[config.mk]
export PLATFORM = asap7
export DESIGN_NAME = bus_responder
export DESIGN_NICKNAME = d
export VERILOG_FILES = /design/src/rtl/bus_responder.sv
export SDC_FILE = /design/constraint.sdc
export NUM_CORES = 1
export LEC_CHECK = 0
export BUFFER_PORTS_ARGS = -buffer_cell BUFx4_ASAP7_75t_R
export CAP_MARGIN = 10
export CORE_MARGIN = 1.5
export CORE_UTILIZATION = 48
export CORNER = WC
export CTS_CLUSTER_SIZE = 10
export DETAILED_ROUTE_END_ITERATION = 8
export HOLD_SLACK_MARGIN = 6.0
export PLACE_DENSITY = 0.85
export SYNTH_ARGS = -nofsm -noshare
export SYNTH_HDL_FRONTEND = slang
export SYNTH_SLANG_ARGS = --single-unit
[constraint.sdc]
# times in ps, capacitances in fF
create_clock -name CLK -period 410 [get_ports CLK]
set_clock_uncertainty 10 [all_clocks]
set_input_delay 41 -clock CLK [delete_from_list [all_inputs] [get_ports CLK]]
set_output_delay 41 -clock CLK [all_outputs]
set_load 1 [all_outputs]
[src/rtl/bus_responder.sv]
// bus_responder: memory-side responder serving fetch/load/store requests from the control unit.
// Ports:
//   CLK, RST_N                  clock, synchronous active-low reset
//   req_valid/req_ready         request handshake; req_type 00 fetch, 01 load, 10 store, 11 reserved
//   req_addr, req_wdata         PC (fetch) or RAM address (load/store), store data
//   rsp_valid/rsp_ready         response handshake; rsp_data result, rsp_err for reserved type
//   rom_addr, rom_data          synchronous ROM port (data one cycle after address)
//   ram_addr, ram_we, ram_wdata, ram_rdata   synchronous single-port RAM
// Optional feature: define BUS_RESPONDER_FETCH_CACHE_EN for a one-entry control-word cache.
module bus_responder #(
    parameter int ROM_AW = 16,
    parameter int RAM_AW = 16
) (
    input  logic              CLK,
    input  logic              RST_N,
    input  logic              req_valid,
    output logic              req_ready,
    input  logic [1:0]        req_type,
    input  logic [15:0]       req_addr,
    input  logic [15:0]       req_wdata,
    output logic              rsp_valid,
    input  logic              rsp_ready,
    output logic [31:0]       rsp_data,
    output logic              rsp_err,
    output logic [ROM_AW-1:0] rom_addr,
    input  logic [15:0]       rom_data,
    output logic [RAM_AW-1:0] ram_addr,
    output logic              ram_we,
    output logic [15:0]       ram_wdata,
    input  logic [15:0]       ram_rdata
);
    typedef enum logic [2:0] {IDLE, F_LO, F_HI, F_CAP, L_RD, L_CAP, ST, RESP} state_t;

    state_t              state_q, state_d;
    logic                req_ready_q, req_ready_d;
    logic                rsp_valid_q, rsp_valid_d;
    logic [31:0]         rsp_data_q, rsp_data_d;
    logic                rsp_err_q, rsp_err_d;
    logic [ROM_AW-1:0]   rom_addr_q, rom_addr_d;
    logic [RAM_AW-1:0]   ram_addr_q, ram_addr_d;
    logic                ram_we_q, ram_we_d;
    logic [15:0]         ram_wdata_q, ram_wdata_d;
    logic [15:0]         lo_q, lo_d;
`ifdef BUS_RESPONDER_FETCH_CACHE_EN
    logic                cache_valid_q, cache_valid_d;
    logic [15:0]         cache_tag_q, cache_tag_d;
    logic [31:0]         cache_word_q, cache_word_d;
    logic [15:0]         addr_q, addr_d;
`endif

    assign req_ready = req_ready_q;
    assign rsp_valid = rsp_valid_q;
    assign rsp_data  = rsp_data_q;
    assign rsp_err   = rsp_err_q;
    assign rom_addr  = rom_addr_q;
    assign ram_addr  = ram_addr_q;
    assign ram_we    = ram_we_q;
    assign ram_wdata = ram_wdata_q;

    always_comb begin
        state_d     = state_q;
        rsp_data_d  = rsp_data_q;
        rsp_err_d   = rsp_err_q;
        rom_addr_d  = rom_addr_q;
        ram_addr_d  = ram_addr_q;
        ram_wdata_d = ram_wdata_q;
        lo_d        = lo_q;
        ram_we_d    = 1'b0;
`ifdef BUS_RESPONDER_FETCH_CACHE_EN
        cache_valid_d = cache_valid_q;
        cache_tag_d   = cache_tag_q;
        cache_word_d  = cache_word_q;
        addr_d        = addr_q;
`endif
        case (state_q)
            IDLE: begin
                if (req_valid) begin
`ifdef BUS_RESPONDER_FETCH_CACHE_EN
                    addr_d = req_addr;
`endif
                    case (req_type)
                        2'b00: begin
`ifdef BUS_RESPONDER_FETCH_CACHE_EN
                            if (cache_valid_q && cache_tag_q == req_addr) begin
                                state_d    = RESP;
                                rsp_data_d = cache_word_q;
                                rsp_err_d  = 1'b0;
                            end else begin
                                state_d    = F_LO;
                                rom_addr_d = ROM_AW'({req_addr, 1'b0});
                            end
`else
                            state_d    = F_LO;
                            rom_addr_d = ROM_AW'({req_addr, 1'b0});
`endif
                        end
                        2'b01: begin
                            state_d    = L_RD;
                            ram_addr_d = req_addr[RAM_AW-1:0];
                        end
                        2'b10: begin
                            // Address, data and strobe all launch from this edge so they are valid together in ST.
                            state_d     = ST;
                            ram_addr_d  = req_addr[RAM_AW-1:0];
                            ram_wdata_d = req_wdata;
                            ram_we_d    = 1'b1;
                            rsp_data_d  = 32'h0;
                            rsp_err_d   = 1'b0;
                        end
                        default: begin
                            state_d    = RESP;
                            rsp_data_d = 32'h0;
                            rsp_err_d  = 1'b1;
                        end
                    endcase
                end
            end
            // Second ROM word address wraps naturally at the ROM_AW width.
            F_LO:  begin
                state_d    = F_HI;
                rom_addr_d = rom_addr_q + ROM_AW'(1);
            end
            F_HI:  begin
                state_d = F_CAP;
                lo_d    = rom_data;
            end
            F_CAP: begin
                state_d    = RESP;
                rsp_data_d = {rom_data, lo_q};
                rsp_err_d  = 1'b0;
`ifdef BUS_RESPONDER_FETCH_CACHE_EN
                cache_valid_d = 1'b1;
                cache_tag_d   = addr_q;
                cache_word_d  = {rom_data, lo_q};
`endif
            end
            L_RD:  state_d = L_CAP;
            L_CAP: begin
                state_d    = RESP;
                rsp_data_d = {16'h0, ram_rdata};
                rsp_err_d  = 1'b0;
            end
            ST:    state_d = RESP;
            RESP:  state_d = rsp_ready ? IDLE : RESP;
            default: state_d = IDLE;
        endcase
        req_ready_d = (state_d == IDLE);
        rsp_valid_d = (state_d == RESP);
    end

    always_ff @(posedge CLK) begin
        if (!RST_N) begin
            state_q     <= IDLE;
            req_ready_q <= 1'b1;
            rsp_valid_q <= 1'b0;
            rsp_data_q  <= 32'h0;
            rsp_err_q   <= 1'b0;
            rom_addr_q  <= '0;
            ram_addr_q  <= '0;
            ram_we_q    <= 1'b0;
            ram_wdata_q <= 16'h0;
            lo_q        <= 16'h0;
`ifdef BUS_RESPONDER_FETCH_CACHE_EN
            cache_valid_q <= 1'b0;
            cache_tag_q   <= 16'h0;
            cache_word_q  <= 32'h0;
            addr_q        <= 16'h0;
`endif
        end else begin
            state_q     <= state_d;
            req_ready_q <= req_ready_d;
            rsp_valid_q <= rsp_valid_d;
            rsp_data_q  <= rsp_data_d;
            rsp_err_q   <= rsp_err_d;
            rom_addr_q  <= rom_addr_d;
            ram_addr_q  <= ram_addr_d;
            ram_we_q    <= ram_we_d;
            ram_wdata_q <= ram_wdata_d;
            lo_q        <= lo_d;
`ifdef BUS_RESPONDER_FETCH_CACHE_EN
            cache_valid_q <= cache_valid_d;
            cache_tag_q   <= cache_tag_d;
            cache_word_q  <= cache_word_d;
            addr_q        <= addr_d;
`endif
        end
    end
endmodule

* Word-level counts from Yosys, hierarchy flattened
Index checks and enable logic that the tools add are counted.
** Storage, ports and cells
- Input port bits :: 70
- Flip-flop bits (word level) :: 103
- Output and inout bits :: 84
- Logic and storage cells :: 54
** Operators by class
- Add/subtract/negate cells :: 1
- Equal/unequal tests :: 13
- Muxes and demuxes :: 14
- Reduce and logical (&&, ||, !) cells :: 16
** Operators by type and width (number)
- $pmux 32 s3 :: 1
- $mux 32 :: 2
- $mux 16 :: 2
- $pmux 16 s2 :: 1
- $pmux 3 s6 :: 1
- $reduce_and 3->1 :: 6
- $add 16x1->16 const B :: 1
- $eq 3x3->1 const B :: 5
- $pmux 3 s3 :: 1
- $eq 3x2->1 const B :: 2
- $logic_not 3->1 :: 2
- $mux 3 :: 2
- $reduce_or 2->1 :: 3
- $ne 2x2->1 const B :: 2
- $pmux 1 s2 :: 2
- $reduce_bool 2->1 :: 2
- $eq 3x1->1 const B :: 1
- $reduce_bool 3->1 :: 1
- $reduce_or 3->1 :: 1
- $eq 2x1->1 const B :: 1
- $eq 2x2->1 const B :: 1
- $logic_not 2->1 :: 1
- $mux 1 :: 2
- $ne 2x1->1 const B :: 1

* Logic depth before layout (Yosys ltp)
- Word-level depth :: 5
- Mapped depth :: 10
- Gate-level depth less buffers :: 5

* Worst setup path before layout
OpenSTA, ideal clock, no wires.
- Kind :: register to register
- From :: register state_q[1]
- To :: register ram_wdata_q[12], in the netlist ram_wdata[12]
- Cell stages (with the launch flop) :: 10
- Path slack :: -22.7 ps
- Data arrival time :: 395.4 ps
- Setup time :: 27.3 ps
- Clock period less this slack :: 432.7 ps
- Data required time :: 372.7 ps
- Path buffers :: 4
- Cell sequence :: DFFHQNx1 -> AND4x1 -> BUFx6f -> INVx3 -> OR3x1 -> BUFx6f -> BUFx6f -> NAND2x1 -> OA211x2 -> BUFx3
** Between the ends
- Longest elaborated chain between the ends :: 2
** Ends and longest elaborated chain
- from (decl) :: line 34 : state_t state_q, state_d;
- from (signal assigned) :: line 170 : state_q <= state_d;
- $logic_not 3->1 :: line 75 : case (state_q)
- $reduce_and 3->1 (no line)
- to (signal assigned) :: line 178 : ram_wdata_q <= ram_wdata_d;
- to (decl) :: line 42 : logic [15:0] ram_wdata_q, ram_wdata_d;
Every way passes these cells.
A chain may end at the register's enable or synchronous reset.

* Final worst setup path
- From :: register state_q[0]
- To :: register rsp_data_q[29], in the netlist rsp_data[29]
** Between the ends
- Longest elaborated chain between the ends :: 3
** Ends and longest elaborated chain
- $eq 3x3->1, or another cell as far along :: line 75
- $reduce_bool 3->1 (no line) or $ne 2x2->1 (tied branches)
- $reduce_and 3->1 (no line)
- to (signal assigned) :: line 173 : rsp_data_q <= rsp_data_d;
- to (decl) :: line 37 : logic [31:0] rsp_data_q, rsp_data_d;
Several ways; a longest one is shown, not always the timed one.

==> reports/metrics.csv <==
metric;value;unit
grt_max_degree;69;
grt_pass1_wl;2.69;mm
synth_area;71.6;sq um
cts.path.max_buffers;2;
num_vias;6038;
fin_crit;427;ps
synth.distinct_cells;33;
power;0.000652;W
antenna_cells;0;
setup_slack;-16.8;ps
avgSynthCellArea;0.121;sq um
cts-root-buf;BUFx4;
synth_warnings;1;
worstSetupEndpointType;flip-flop;
wire_per_inst;2.09;um
fmax;2340;MHz
cts_tree;done;
dp_slack;-18.8;ps
failed_checks;negative setup slack;
ys_ff_latch;103;
viasPerCell;6.93;
ys_seq_area_share;42.0;%
drc_errors;0;
start_kind;flip-flop;
worst_hold_path_type;in -> reg;
path_delay_family;buffers and inverters;
dieArea;231;sq um
cts_buffers;9;
num_io_pins;154;
rr_startpoint;state_q[0];
max_stage_delay;94;ps
leakage;1450;nW
slew_headroom;43.6;%
worstPathCellList;BUFx3 -> BUFx6f -> NOR2x2 -> AOI221x1 -> BUFx3 -> BUFx6f -> AO32x1 -> AND2x2;
gr-total-overflow;0;
finalCritPeriodShare;104;%
grt_use_total;8.99;%
yosys.area.top_type_share;42.0;%
maxCapViolations;0;
rsz0062_at_grt;true;
yosysTopAreaCell;DFFHQNx1;
synth.area.top_cells;DFFHQNx1, OA211x2, BUFx2;
cp.arrival;513;ps
worstHoldPathCells;3;
hold_violations;0;
syn2layout_area_growth;31.4;%
crit_fanout;5;
grt_pass1_vias;5545;
holdCritStartpoint;req_wdata[7];
outcome;finished with violations;
nFillCells;674;
die_height;15.2;um
slew_viol_final;0;
async_flop_share;0;%
nets;849;
io_buffers;153;
synth_nets;660;
crit_path_start;state_q[0];
netlist_instances;590;
ys.flop_type;DFFHQNx1;
dpl.hpwl;1.29;mm
critPathKind;reg -> reg;
cp_num_cells;8;
htree_levels;3;
cts.sinks;103;
path_buf_inv;4;
vdd_ir_drop_max;1.91;mV
powerDensity;6930;nW/um^2
yosysMostFrequentCell;INVx1;
synth_commonest_cells;INVx1, DFFHQNx1, BUFx2;
finalSetupViolCount;31;
drive_gt1_share;55.2;%
drt_iter0_markers;177;
clkTransAtPathRegs;45;ps
final_core_util;65.2;%
ant_nets;0;
initial_core_util;49.6;%
worst_pin_slew;181;ps
num_rows;44;
rr_worst_depth;8;
globalplace.congestion;0.587;
cpMaxStageDelayCell;DFFHQNx1;
die_w;15.2;um
required;496;ps
routed_wirelength;1.82;mm
clock_latency;98;ps
coreArea;144;sq um
dr.pass1.iters;7;
-- power by group --
part	switching [W]	internal (W)	total, W
registers	0.0000110	0.000281	0.000292
clock network	0.0000742	0.0000483	0.000122
logic	0.000105	0.000130	0.000237
-- area by class of cell --
type / instances / area, sq um / share of cell area, %
flip-flops and latches: 103 / 30.0 / 31.9
inverters: 113 / 5.06 / 5.38
clock inverters: 2 / 0.175 / 0.186
clock buffers: 13 / 1.39 / 1.47
multi-input cells: 284 / 29.6 / 31.4
well taps: 88 / 2.57 / 2.73
repair buffers: 268 / 25.3 / 26.8
-- what timing repair did --
item                                   CTS  global route
endpoints found under the hold margin   73             1
hold buffers                            63             1
cloned                                   0             6
setup buffers                            3            11
gates resized for setup                  7            31
setup endpoints to repair               65            66
pin swaps                                3             3
-- metrics by stage --
step	area [sq um]	instances	TNS, ps	hold slack [ps]
6_report	94.1	871	-256	15.3
3_3_place_gp	85.3	773	-84.9	98.4
4_1_cts	91.9	854	-8.40	7.01
3_5_place_dp	85.3	773	-354	98.9
2_1_floorplan	71.9	590	-269	54.6
5_1_grt	94.1	871	-595	7.35
-- worst paths after layout --
kind | slack, ps | endpoint
setup / recovery | -17 | rsp_data[29]
setup reg to reg | -17 | rsp_data[29]
hold / removal | 15 | ram_wdata[7]
hold reg to reg | 100 | rom_addr[13]
-- layout by cell type, fill, tap and decap left out, drive strengths merged --
| master | instances |
|---|---|
| AO22 | 2 |
| OA21 | 35 |
| OR2 | 4 |
| AO32 | 40 |
| OA211 | 58 |
| NOR2 | 10 |
| OR4 | 6 |
| XOR2 | 1 |
| AO221 | 1 |
| AND4 | 3 |
| DFFHQN | 103 |
| OA22 | 1 |
| OAI21 | 4 |
| AND2 | 35 |
| AO21 | 20 |
| NAND2 | 24 |
| OR3 | 24 |
| OAI22 | 1 |
| BUF | 281 |
| OR5 | 1 |
| AOI221 | 1 |
| INV | 115 |
| AOI211 | 1 |
| AOI21 | 3 |
| AND3 | 9 |
-- sequential cells by signal (all words and copies together), names as in the netlist --
name,cells
rsp_data,32
rsp_valid,1
rom_addr,16
state_q,3
ram_wdata,16
lo_q,16
ram_addr,16
ram_we,1
rsp_err,1
req_ready,1
-- cells by family after synthesis --
family	count (synthesis)	share of synthesized area, %
buffers and inverters	203	17.2
AO/OA/AOI/OAI	167	26.0
AND/OR/NAND/NOR	116	14.6
flip-flops	103	42.0
XOR/XNOR	1	0.224
-- worst register-to-register path, stage delays in order (launching register included) --
cell and delay [ps]:
DFFHQNx1 94, BUFx3 45, BUFx6f 33, NOR2x2 21, AOI221x1 65, BUFx3 54
BUFx6f 29, AO32x1 44, AND2x2 30
-- metal layers --
metal	up-vias	global-route usage, %	routed length, um
M1	2315	-	-
M2	3080	19.1	625
M3	528	17.2	821
M4	112	3.81	254
M5	3	3.93	111
M6	0	0	4
M7	-	0	0
Note: power is estimated with default switching activity, not from simulation.
